--- src/rtl/trig_capture_ctrl.sv ---
// Capture/trigger sequencer for a circular sample RAM. It fills a pre-trigger window,
// arms the channel triggers, latches the trigger sample and stores the post-trigger tail.
module trig_capture_ctrl #(
    parameter int ENTRIES = 384,
    parameter int ADDR_W  = 9
) (
    input  logic              clk,
    input  logic              rst_n,
    input  logic              CH1Trig,
    input  logic              CH2Trig,
    input  logic              CH3Trig,
    input  logic              CH4Trig,
    input  logic              CH5Trig,
    input  logic              protTrig,
    input  logic              smpl_en,
    input  logic              capture_start,
    input  logic              clr_done,
    input  logic [ADDR_W-1:0] trig_pos,
    output logic              armed,
    output logic              triggered,
    output logic              capture_done,
    output logic              we,
    output logic [ADDR_W-1:0] waddr,
    output logic [ADDR_W-1:0] trig_addr
);

    typedef enum logic [2:0] {
        S_IDLE,
        S_PRE,
        S_WAIT,
        S_POST,
        S_DONE
    } state_t;

    localparam logic [ADDR_W-1:0] LAST = ADDR_W'(ENTRIES - 1);
    localparam logic [ADDR_W-1:0] ONE  = ADDR_W'(1);

    state_t            state;
    logic [ADDR_W-1:0] pre_cnt;
    logic [ADDR_W-1:0] post_cnt;
    logic [ADDR_W-1:0] tpos_eff;
    logic [ADDR_W-1:0] pre_len;
    logic [ADDR_W-1:0] waddr_nxt;
    logic              trig_all;

    // Post-trigger length is forced into 1..ENTRIES-1 so the pre window is never empty.
    always_comb begin
        tpos_eff = trig_pos;
        if (trig_pos == '0)
            tpos_eff = ONE;
        else if (trig_pos > LAST)
            tpos_eff = LAST;
        pre_len = ADDR_W'(ENTRIES) - tpos_eff;
    end

    assign trig_all  = CH1Trig & CH2Trig & CH3Trig & CH4Trig & CH5Trig & protTrig;
    assign we        = smpl_en & ((state == S_PRE) || (state == S_WAIT) || (state == S_POST));
    assign waddr_nxt = (waddr == LAST) ? '0 : waddr + ONE;

    // NOTE: reset is sampled on the clock edge, so it lives inside the clocked block
    // and wins over everything else, including a write that would happen that cycle.
    always_ff @(posedge clk) begin
        if (!rst_n) begin
            state        <= S_IDLE;
            armed        <= 1'b0;
            triggered    <= 1'b0;
            capture_done <= 1'b0;
            waddr        <= '0;
            trig_addr    <= '0;
            pre_cnt      <= '0;
            post_cnt     <= '0;
        end else begin
            if (we)
                waddr <= waddr_nxt;

            unique case (state)
                S_IDLE: begin
                    if (capture_start) begin
                        state     <= S_PRE;
                        pre_cnt   <= '0;
                        triggered <= 1'b0;
                    end
                end
                S_PRE: begin
                    if (smpl_en) begin
                        pre_cnt <= pre_cnt + ONE;
                        if (pre_cnt == pre_len - ONE) begin
                            state <= S_WAIT;
                            armed <= 1'b1;
                        end
                    end
                end
                S_WAIT: begin
                    if (smpl_en && trig_all) begin
                        trig_addr <= waddr;
                        triggered <= 1'b1;
                        post_cnt  <= ONE;
                        if (tpos_eff == ONE) begin
                            state        <= S_DONE;
                            armed        <= 1'b0;
                            capture_done <= 1'b1;
                        end else begin
                            state <= S_POST;
                        end
                    end
                end
                S_POST: begin
                    if (smpl_en) begin
                        post_cnt <= post_cnt + ONE;
                        if (post_cnt == tpos_eff - ONE) begin
                            state        <= S_DONE;
                            armed        <= 1'b0;
                            capture_done <= 1'b1;
                        end
                    end
                end
                S_DONE: begin
                    if (capture_start) begin
                        state        <= S_PRE;
                        pre_cnt      <= '0;
                        triggered    <= 1'b0;
                        capture_done <= 1'b0;
                    end else if (clr_done) begin
                        state        <= S_IDLE;
                        capture_done <= 1'b0;
                    end
                end
                default: state <= S_IDLE;
            endcase
        end
    end

endmodule

--- config.mk ---
export PLATFORM = asap7
export DESIGN_NAME = trig_capture_ctrl
export DESIGN_NICKNAME = d
export VERILOG_FILES = /design/src/rtl/trig_capture_ctrl.sv
export SDC_FILE = /design/constraint.sdc
export NUM_CORES = 1
export LEC_CHECK = 0
export ABC_CLOCK_PERIOD_IN_PS = 643
export BUFFER_PORTS_ARGS = -buffer_cell BUFx4_ASAP7_75t_R
export CAP_MARGIN = 20
export CORE_MARGIN = 1
export CORE_UTILIZATION = 35
export CORNER = TC
export DETAILED_ROUTE_END_ITERATION = 8
export GPL_ROUTABILITY_DRIVEN = 0
export PLACE_DENSITY = 0.6
export SLEW_MARGIN = 30
export SYNTH_ARGS = -nofsm -noshare
export SYNTH_HDL_FRONTEND = slang
export SYNTH_SLANG_ARGS = --single-unit
export TNS_END_PERCENT = 10
--- constraint.sdc ---
# times in ps, capacitances in fF
create_clock -name clk -period 643 [get_ports clk]
set_input_delay 128.6 -clock clk [delete_from_list [all_inputs] [get_ports clk]]
set_output_delay 128.6 -clock clk [all_outputs]
set_load 2 [all_outputs]
Yosys cells after proc, flatten, opt, wreduce, memory -nomap -nowiden:

Cells that the tools add are included.

* eq/ne operators: 17
* bitwise gates (word level): 6
* mux-type cells: 36
* add/sub/neg operators: 6
* magnitude comparators: 1
* reduce and logical (&&, ||, !) cells: 18

Operators with widths (count)
* $mux 9: 7
* $pmux 9 s2: 2
* $add 9x1->9 const B: 3
* $mux 3: 9
* $eq 9x9->1: 2
* $sub 9x1->9 const B: 2
* $pmux 3 s5: 1
* $mux 1: 14
* $reduce_and 7->1: 2
* $ne 2x1->1 const B: 5
* $eq 9x1->1 const B: 1
* $eq 9x9->1 const B: 1
* $gt 9x9->1 const B: 1
* $logic_not 9->1: 1
* $reduce_and 3->1: 3
* $sub 9x9->9 const A: 1
* $and 1x1->1: 6
* $eq 3x2->1 const B: 2
* $ne 2x2->1 const B: 3
* $pmux 1 s3: 2
* $reduce_and 6->1: 1
* $reduce_bool 2->1: 3
* $reduce_bool 3->1: 2
* $eq 3x1->1 const B: 1
* other kinds (8): 9

* input bits: 20
* register bits: 42

Logic depth before layout (Yosys ltp):

Gate-level depths: netlist (run 1).

* depth after elaboration: 9
* mapped depth: 11

Least setup slack after synthesis (run 1):

No wires, ideal clock.

* kind: input to register
* start point: input port trig_pos[8]
* end point: register state[0]
* buffers on the path: 3
* setup time: 19.8 ps
* cell stages on the path: 11
* setup slack: 201.1 ps
* arrival time: 422.1 ps
* data required time: 623.2 ps
* cells stage by stage: BUFx2 > AOI21x1 > OA211x2 > BUFx6f > OA211x2 > OR4x1 > AOI211x1 > AO21x1 > BUFx6f > AND5x2 > AO31x2

* word-level cells in the longest chain between the ends: 8

Ends and longest elaborated chain
* from (decl): RTL line 18 `input logic [ADDR_W-1:0] trig_pos,`
* $gt 9x9->1: RTL line 51 `else if (trig_pos > LAST)`
* $mux 9: RTL line 51
* $mux 9 (*): RTL line 49 `if (trig_pos == '0)`
* $sub 9x9->9: RTL line 53 `pre_len = ADDR_W'(ENTRIES) - tpos_eff;`
* $sub 9x1->9: RTL line 87 `if (pre_cnt == pre_len - ONE) begin`
* $eq 9x9->1: RTL line 87
* $ne 2x1->1 (no source line)
* $reduce_and 7->1 (no source line)
* to (signal assigned): RTL line 88 `state <= S_WAIT;`
* to (signal assigned): RTL line 99 `state <= S_DONE;`
* to (signal assigned): RTL line 103 `state <= S_POST;`
* to (decl): RTL line 38 `state_t state;`

Every way passes the cells marked *; elsewhere a longest branch is shown, timed or not. The select of a mux whose other input is x is not followed.
A chain may end at the register's enable or synchronous reset.

Final worst setup path (run 1):

* start point: register state[0]
* end point: register post_cnt[8]

* word-level cells in the longest chain between the ends: 3

Ends and longest elaborated chain
* from (signal assigned): RTL line 64 `state <= S_IDLE;`
* from (signal assigned): RTL line 79 `state <= S_PRE;`
* from (signal assigned): RTL line 88
* $eq 3x2->1: RTL line 76 `unique case (state)`
* $ne 2x1->1 (no source line), or another cell as far along
* $reduce_and 3->1 (no source line)
* to (signal assigned): RTL line 109 `post_cnt <= post_cnt + ONE;`
* to (decl): RTL line 40 `logic [ADDR_W-1:0] post_cnt;`

Several ways; a longest one is shown, not always the timed one.

==> results.cfg, run 1 <==
[run_status]
status = complete, no violations

[clock_tree]
numCtsBuffers = 5
postCtsSetupBuffers = 0
insertion_delay_ps = 58
root_buffer = BUFx2
cts_buffer_depth = 2
numClockSinks = 42
clk_pin_slew_worst_paths_ps = 46
cts_resized = 0
postCtsHoldBufs = 0
tritoncts = done
cts_max_level = 2

[setup_path]
cp_max_fo = 12
max_stage_delay_ps = 100
endpoint_kind = flop
critical-path-slowest-cell = DFFHQNx1
path_common_cell = OR3x1
path_class = reg2reg
crit_required_ps = 689
arrival_ps = 482
worstPathCellList = INVx1 > AOI21x1 > OR5x1 > OR4x1 > OR3x1 > OR3x1 > XOR2x2 > AND2x2
critPathLaunchType = flop

[pwr]
vdd_drop_max_v = 0.00246
leakage_nw = 42.1
powerDensity_nw_per_um2 = 5250

[logic_synthesis]
ys_top_cells_by_count = 42 x DFFHQNx1, 41 x INVx1, 30 x NAND2x1
synthTopCellsByArea = DFFHQNx1 32%, NAND2x1 6.9%, AND3x1 6.2%, XNOR2x2 5.9%, OA211x2 5.5%
synthFlopType = DFFHQNx1
synthesis.nets = 329
synth_cell_types = 32
synth_cells = 309
synth_top_cell_by_area = DFFHQNx1
synth.avg_cell_area_um2 = 0.123
synth_top_cell_area_share_pct = 32.3
yosys_warnings = 1
ys_seq_area_share_pct = 32.3
synthArstFlopShare_pct = 0
synth_seq_cells = 42
syn_area_um2 = 37.9
post-synth-top-count-cell = DFFHQNx1

[floorplanning]
die_y_um = 12.4
core_um2 = 106
die_area_um2 = 154
start_util_pct = 35.6
die_w_um = 12.4
row_count = 38
ioPinCount = 42

[global_route]
first_global_vias = 2425
grt-ovfl-total = 0
grt_usage_pct = 5.29
grt_pass1_wl_um = 1070
grt_max_degree = 27

[sta]
worstMarginPinSlew_ps = 108
relSlewSlack_pct = 66.2
fin_hold_ws_ps = 65.6
post-route-period-util_pct = 67.9
fmax_ghz = 2.29
finalClockSkew_ps = 5.43
final_hold_viol_count = 0
setup_viol_count_final = 0
slew_violations = 0
setup_tns_ps = 0
period_needed_ps = 437
rsz0062_at_grt = no

[route]
firstDrtPassIters = 4
drc = 0
first_iter_violations = 61
num_vias = 2711
wl_per_cell_um = 1.58
wirelength_um = 667
routed_via_density = 6.41
ant_nets = 0

[flow_run]
maxCapViolations = 0

[finish]
fin_nets = 366
utilization_pct = 41.9
final_layout_size_suffix_gt1_share_pct = 37.5
antenna_cells = 0
syn_to_final_growth_pct = 17.6

[min_path]
hold_path.class = reg2reg

[place]
dp_hpwl_um = 523
portBuffers = 41
## logic make-up after synthesis
logic type,synth area share (%)
and+or+nand+nor,31.6
AOI/OAI and AO/OA,19.4
DFF,32.3
xor gates and xnor gates,9.31
buffers and inverters,7.46
## cell usage in the layout, fill, tap and decap left out, types with 2 or more instances in the layout
cell type	count
OR4x1	8
AND3x1	27
OR5x1	2
OR2x2	10
OA22x2	2
AND4x1	2
INVx1	41
OA21x2	9
OA211x2	18
BUFx4	41
AND2x2	13
AOI211x1	2
AND5x1	3
OAI21x1	6
NOR2x1	10
BUFx2	5
AO31x2	2
DFFHQNx1	42
OR3x1	17
NAND3x1	2
XNOR2x2	14
XOR2x2	8
NAND2x1	30
AO21x1	18
AOI21x1	5
## state kept, by name, indices dropped and copies added (netlist names)
name	count
capture_done	1
trig_addr	9
state	3
waddr	9
pre_cnt	9
armed	1
triggered	1
post_cnt	9
## critical path: cells and delay by family (launching register included)
kind / cells / cell delay (ps)
buffers and inverters: 1 / 50
xor gates and xnor gates: 1 / 35
DFF: 1 / 100
and+or+nand+nor: 5 / 220
AOI/OAI and AO/OA: 1 / 18
## area by class of cell
cell class	count	area (µm²)
fillers	539	61.8
multi-input cells	214	22.8
flip-flops and latches	42	12.2
repair buffers	42	4.27
well taps	76	2.22
inverters	41	1.79
clock buffers	6	0.802
clock inverters	2	0.423
## metal layers
| metal | wire length (µm) | track usage (%) | vias up | part of all wire (%) |
|---|---|---|---|---|
| M1 | - | - | 1125 | - |
| M2 | 271 | 11.8 | 1443 | 41 |
| M3 | 321 | 10.6 | 123 | 48 |
| M4 | 56 | 2.08 | 20 | 8.4 |
| M5 | 17 | 1.33 | 0 | 2.5 |
| M6 | 0 | 0 | 0 | 0 |
| M7 | 0 | 0 | - | 0 |
## where the power goes
group	internal (mW)	switching [mW]	total, mW	leakage, nW
registers	0.0868	0.0101	0.0969	9.21
clock network	0.0255	0.0294	0.0549	1.31
logic	0.0430	0.0390	0.0820	31.6
total	0.155	0.0785	0.234	42.1
## metrics by stage
step                      cells  setup slack [ps]  area (µm²)  power (mW)
after floorplan             309               201        37.9       0.170
after global placement      415               162        43.3       0.182
after detailed placement    415               161        43.3       0.182
after CTS                   423               204        44.6       0.235
after global routing        423               191        44.6       0.241
final                       423               206        44.6       0.234
## path summary, 6_finish.rpt
kind                  start          end  slack, ps  cells past startpoint
setup / recovery   state[0]  post_cnt[8]        206                      8
hold / removal    triggered    triggered         66                      2
setup reg to reg   state[0]  post_cnt[8]        206                      8
hold reg to reg   triggered    triggered         66                      2
Power figures use the tool's default switching activity.
==> run 2, diff against run 1 <==
--- a/config.mk
+++ b/config.mk
@@ -5,7 +5,7 @@
 export SDC_FILE = /design/constraint.sdc
 export NUM_CORES = 1
 export LEC_CHECK = 0
-export ABC_CLOCK_PERIOD_IN_PS = 643
+export ABC_CLOCK_PERIOD_IN_PS = 425
 export BUFFER_PORTS_ARGS = -buffer_cell BUFx4_ASAP7_75t_R
 export CAP_MARGIN = 20
 export CORE_MARGIN = 1
==> constraint.sdc (replaced) <==
# times in ps, capacitances in fF
create_clock -name clk -period 425 [get_ports clk]
set_input_delay 85 -clock clk [delete_from_list [all_inputs] [get_ports clk]]
set_output_delay 85 -clock clk [all_outputs]
set_load 2 [all_outputs]
==> results.cfg, run 2 (same netlist as run 1, synthesis figures left out) <==
[run_status]
status = complete, no violations

[route]
num_vias = 2758
firstDrtPassIters = 4
first_iter_violations = 28
wl_per_cell_um = 1.58
routed_via_density = 6.28
ant_nets = 0
wirelength_um = 694
drc = 0

[setup_path]
endpoint_kind = flop
reg2regPathDepth = 8
crit_required_ps = 471
path_class = reg2reg
cp_max_fo = 6
worstPathCellList = INVx1 > AOI21x1 > OR5x1 > OR4x1 > OR3x1 > OR3x1 > XOR2x2 > AND2x2
critPathLaunchType = flop
arrival_ps = 420
critical-path-slowest-cell = DFFHQNx1
max_stage_delay_ps = 81
path_common_cell = OR3x1

[clock_tree]
tritoncts = done
cts_resized = 0
clk_pin_slew_worst_paths_ps = 42
postCtsSetupBuffers = 0
cts_buffer_depth = 2
numCtsBuffers = 5
root_buffer = BUFx2
postCtsHoldBufs = 0
cts_max_level = 2
numClockSinks = 42
insertion_delay_ps = 57

[floorplanning]
ioPinCount = 42
core_um2 = 106
die_y_um = 12.4
row_count = 38
die_w_um = 12.4
start_util_pct = 35.6
die_area_um2 = 154

[min_path]
hold_path.class = in2reg
hold_depth = 2

[sta]
relSlewSlack_pct = 80.6
period_needed_ps = 374
worstMarginPinSlew_ps = 62.0
finalClockSkew_ps = 5.18
setup_tns_ps = 0
post-route-period-util_pct = 88.1
slew_violations = 0
fmax_ghz = 2.67
fin_hold_ws_ps = 66.0
rsz0062_at_grt = no
final_hold_viol_count = 0
setup_viol_count_final = 0
layout_setup_ws_ps = 50.6

[pwr]
switching_share_pct = 32.2
p_total_mw = 0.369
vdd_drop_max_v = 0.00335
leakage_nw = 44.8
combPwrFrac_pct = 37.8
pwr-share-seq_pct = 38.1
intPower_mw = 0.250
power_switching_mw = 0.119
powerDensity_nw_per_um2 = 8020
clkPwrFrac_pct = 24.1

[global_route]
grt_usage_pct = 5.77
grt-ovfl-total = 0
grt_pass1_wl_um = 1180
grt_max_degree = 27
first_global_vias = 2769

[place]
portBuffers = 41
place_ws_ps = 0.653
dp_cells = 431
dp_hpwl_um = 558
postPlaceCellArea_um2 = 44.9

[finish]
stdcell_area_um2 = 46.0
layout_common_cells = 42 x DFFHQNx1, 41 x INVx1, 41 x BUFx4
fin_nets = 382
final_common_cell = DFFHQNx1
instances_no_fill = 439
utilization_pct = 43.2
final_layout_size_suffix_gt1_share_pct = 40.2
antenna_cells = 0
syn_to_final_growth_pct = 21.3
fill_cells = 568

[flow_run]
maxCapViolations = 0
-- run 2: changes by cell type in the layout (fill, tap and decap cells not counted), sizes merged --
cell     previous run  this run
BUF                48        65
CKINVDC             1         0
-- run 2: cell type report --
type	count	area, µm²	share of cell area (%)
Tap cell	76	2.22	4.82
Clock inverter	1	0.102	0.222
Multi-Input combinational cell	214	22.8	49.6
Timing Repair Buffer	58	5.79	12.6
Sequential cell	42	12.2	26.6
Clock buffer	7	1.01	2.19
Inverter	41	1.79	3.90
-- run 2: critical path, delay by kind of cell, from the launching register on --
family | cells | cell delay (ps)
xor+xnor | 1 | 35
flops | 1 | 81
simple gates | 5 | 190
compound gates | 1 | 17
buf+inv | 1 | 40
-- run 2: routing by layer --
layer / share of wire, % / wire (µm) / up-vias / track usage (%)
M7: 0 / 0 / - / 0
M6: 0 / 0 / 0 / 0
M5: 2.7 / 19 / 2 / 1.47
M4: 8.4 / 58 / 20 / 2.26
M3: 50 / 350 / 103 / 12.2
M2: 38 / 265 / 1476 / 12.0
M1: - / - / 1157 / -
-- run 2: power groups by stage --
stage / clock (mW) / combinational, mW / sequential, mW
finish: 0.0888 / 0.139 / 0.140
global route: 0.0940 / 0.145 / 0.141
CTS: 0.0907 / 0.139 / 0.141
detailed placement: 0 / 0.139 / 0.146
global placement: 0 / 0.139 / 0.146
floorplan: 0 / 0.116 / 0.141
-- run 2: path summary, 6_finish.rpt --
| kind | slack, ps | start | endpoint |
|---|---|---|---|
| hold reg to reg | 66 | triggered | triggered |
| setup / recovery | 51 | state[0] | post_cnt[8] |
| setup reg to reg | 51 | state[0] | post_cnt[8] |
| hold / removal | 66 | rst_n | waddr[0] |
==> run 3, diff against run 2 <==
--- a/config.mk
+++ b/config.mk
@@ -5,6 +5,7 @@
 export SDC_FILE = /design/constraint.sdc
 export NUM_CORES = 1
 export LEC_CHECK = 0
+export ABC_AREA = 1
 export ABC_CLOCK_PERIOD_IN_PS = 425
 export BUFFER_PORTS_ARGS = -buffer_cell BUFx4_ASAP7_75t_R
 export CAP_MARGIN = 20
@@ -14,7 +15,7 @@
 export DETAILED_ROUTE_END_ITERATION = 8
 export GPL_ROUTABILITY_DRIVEN = 0
 export PLACE_DENSITY = 0.6
-export SLEW_MARGIN = 30
+export SLEW_MARGIN = 20
 export SYNTH_ARGS = -nofsm -noshare
 export SYNTH_HDL_FRONTEND = slang
 export SYNTH_SLANG_ARGS = --single-unit
==> results.cfg, run 3 <==
[finish]
final_common_cell = INVx1
final_layout_size_suffix_gt1_share_pct = 31.5
layout_common_cells = 74 x INVx1, 46 x BUFx4, 42 x DFFHQNx1
syn_to_final_growth_pct = 15.9
antenna_cells = 0
fin_nets = 444

[setup_path]
crit_required_ps = 470
critical-path-slowest-cell = DFFHQNx1
critPathLaunchType = flop
cp_top_family = simple AND/OR/NAND/NOR gates
endpoint_kind = flop
path_common_cell = AND3x1
arrival_ps = 408
crit_buf_inv = 1
worstPathCellList = INVx2 > AND3x1 > AO21x1 > AND3x1 > AND3x1 > AND3x1 > NAND2x1 > NOR2x1 > NAND2x1 > AOI21x1
cp_max_fo = 6
path_class = reg2reg
max_stage_delay_ps = 75

[flow_run]
maxCapViolations = 0

[logic_synthesis]
yosys_warnings = 1
synthesis.nets = 400
synthTopCellsByArea = DFFHQNx1 28%, XOR2x2 9.6%, NAND2x1 7.7%, INVx1 7.5%, OA21x2 7.1%
syn_area_um2 = 43.3
post-synth-top-count-cell = INVx1
synth.avg_cell_area_um2 = 0.114
synth_cells = 380
synth_seq_cells = 42
ys_seq_area_share_pct = 28.3
synth_top_cell_area_share_pct = 28.3
synth_cell_types = 28
synthArstFlopShare_pct = 0
synth_top_cell_by_area = DFFHQNx1
ys_top_cells_by_count = 74 x INVx1, 42 x DFFHQNx1, 38 x NAND2x1
synthFlopType = DFFHQNx1

[floorplanning]
die_area_um2 = 172
start_util_pct = 36.2
die_w_um = 13.1
die_y_um = 13.1
ioPinCount = 42
row_count = 40
core_um2 = 120

[route]
ant_nets = 0
route.m4.wl_um = 51
highest_layer = M5
first_iter_violations = 45
wirelength_um = 798
wl_per_cell_um = 1.58
routed_via_density = 6.07
drc = 0
num_vias = 3063
firstDrtPassIters = 3
wl_m3_um = 374
wl_m2_um = 358

[clock_tree]
tritoncts = done
cts_resized = 0
postCtsHoldBufs = 0
insertion_delay_ps = 59
numCtsBuffers = 5
cts_max_level = 2
numClockSinks = 42
root_buffer = BUFx4
postCtsSetupBuffers = 0
cts_buffer_depth = 2
clk_pin_slew_worst_paths_ps = 29

[place]
dp_hpwl_um = 636
portBuffers = 41
place_ws_ps = 19.9

[sta]
relSlewSlack_pct = 74.0
slew_violations = 0
post-route-period-util_pct = 85.3
worstMarginPinSlew_ps = 83.1
fmax_ghz = 2.76
layout_setup_ws_ps = 62.3
rsz0062_at_grt = no
setup_viol_count_final = 0
period_needed_ps = 363
setup_tns_ps = 0
finalClockSkew_ps = 4.97
final_hold_viol_count = 0

[pwr]
leakage_nw = 45.6
switching_share_pct = 38.2
powerDensity_nw_per_um2 = 7380
power_switching_mw = 0.142
clkPwrFrac_pct = 20.9
combPwrFrac_pct = 42.0
intPower_mw = 0.229
pwr-share-seq_pct = 37.1
vdd_drop_max_v = 0.00259

[run_status]
status = complete, no violations

[global_route]
grt_max_degree = 25
grt_pass1_wl_um = 1350
grt-ovfl-total = 0
grt_usage_pct = 5.76
first_global_vias = 3036

[min_path]
hold_path.class = reg2reg
run 3: cell types whose count changed in the layout (fill, tap and decap cells not counted), sizes merged, moves of 5 or more:
cell,delta
OR4,-7
OA21,+21
AOI21,+20
OAI21,+6
NOR2,+26
OA211,-16
AND3,-5
NAND2,+11
INV,+39
OR2,-11
XNOR2,-13
XOR2,+18
AO21,+5
BUF,-16
run 3: final cells by class:
| class | instances | area (µm²) |
|---|---|---|
| Timing Repair Buffer | 43 | 4.36 |
| Clock buffer | 6 | 0.714 |
| Fill cell | 618 | 69.4 |
| Multi-Input combinational cell | 253 | 26.8 |
| Sequential cell | 42 | 12.2 |
| Inverter | 79 | 3.53 |
| Clock inverter | 2 | 0.190 |
| Tap cell | 80 | 2.33 |
run 3: kinds of logic after synthesis:
group	Yosys count	synth area share, %
flops	42	28.3
buf+inv	85	9.77
compound gates	93	22.5
xor+xnor	27	10.0
simple gates	133	29.3
run 3: path summary, 6_finish.rpt:
| check | start | to | slack, ps | cells after the start |
|---|---|---|---|---|
| max | state[0] | pre_cnt[8] | 62 | 10 |
| min | capture_done | capture_done | 55 | 1 |
| max reg2reg | state[0] | pre_cnt[8] | 62 | 10 |
| min reg2reg | capture_done | capture_done | 55 | 1 |
run 3: power groups by stage:
stage                     Clock (mW)  Combinational [mW]  Sequential, mW
after floorplan                    0               0.130           0.142
final                         0.0773               0.156           0.138
after detailed placement           0               0.156           0.143
after global placement             0               0.155           0.143
after global routing          0.0824               0.165           0.138
after CTS                     0.0791               0.157           0.138
run 3: per-stage QoR:
stage | instance area (µm²) | cells | util [%] | hold slack, ps | total power, mW
after CTS | 50.2 | 505 | 42.0 | 55.2 | 0.374
final | 50.2 | 505 | 42.0 | 54.8 | 0.370
after detailed placement | 49.3 | 497 | 41.2 | 55.0 | 0.299
after floorplan | 43.3 | 380 | - | 51.5 | 0.272
after global routing | 50.2 | 505 | 42.0 | 57.7 | 0.386
after global placement | 49.3 | 497 | 41.2 | 53.8 | 0.298
run 3: per-layer routing:
layer	up-vias	global-route usage (%)
M6	0	0
M2	1656	13.6
M5	0	1.23
M3	102	11.2
M7	-	0
M1	1289	-
M4	16	1.99
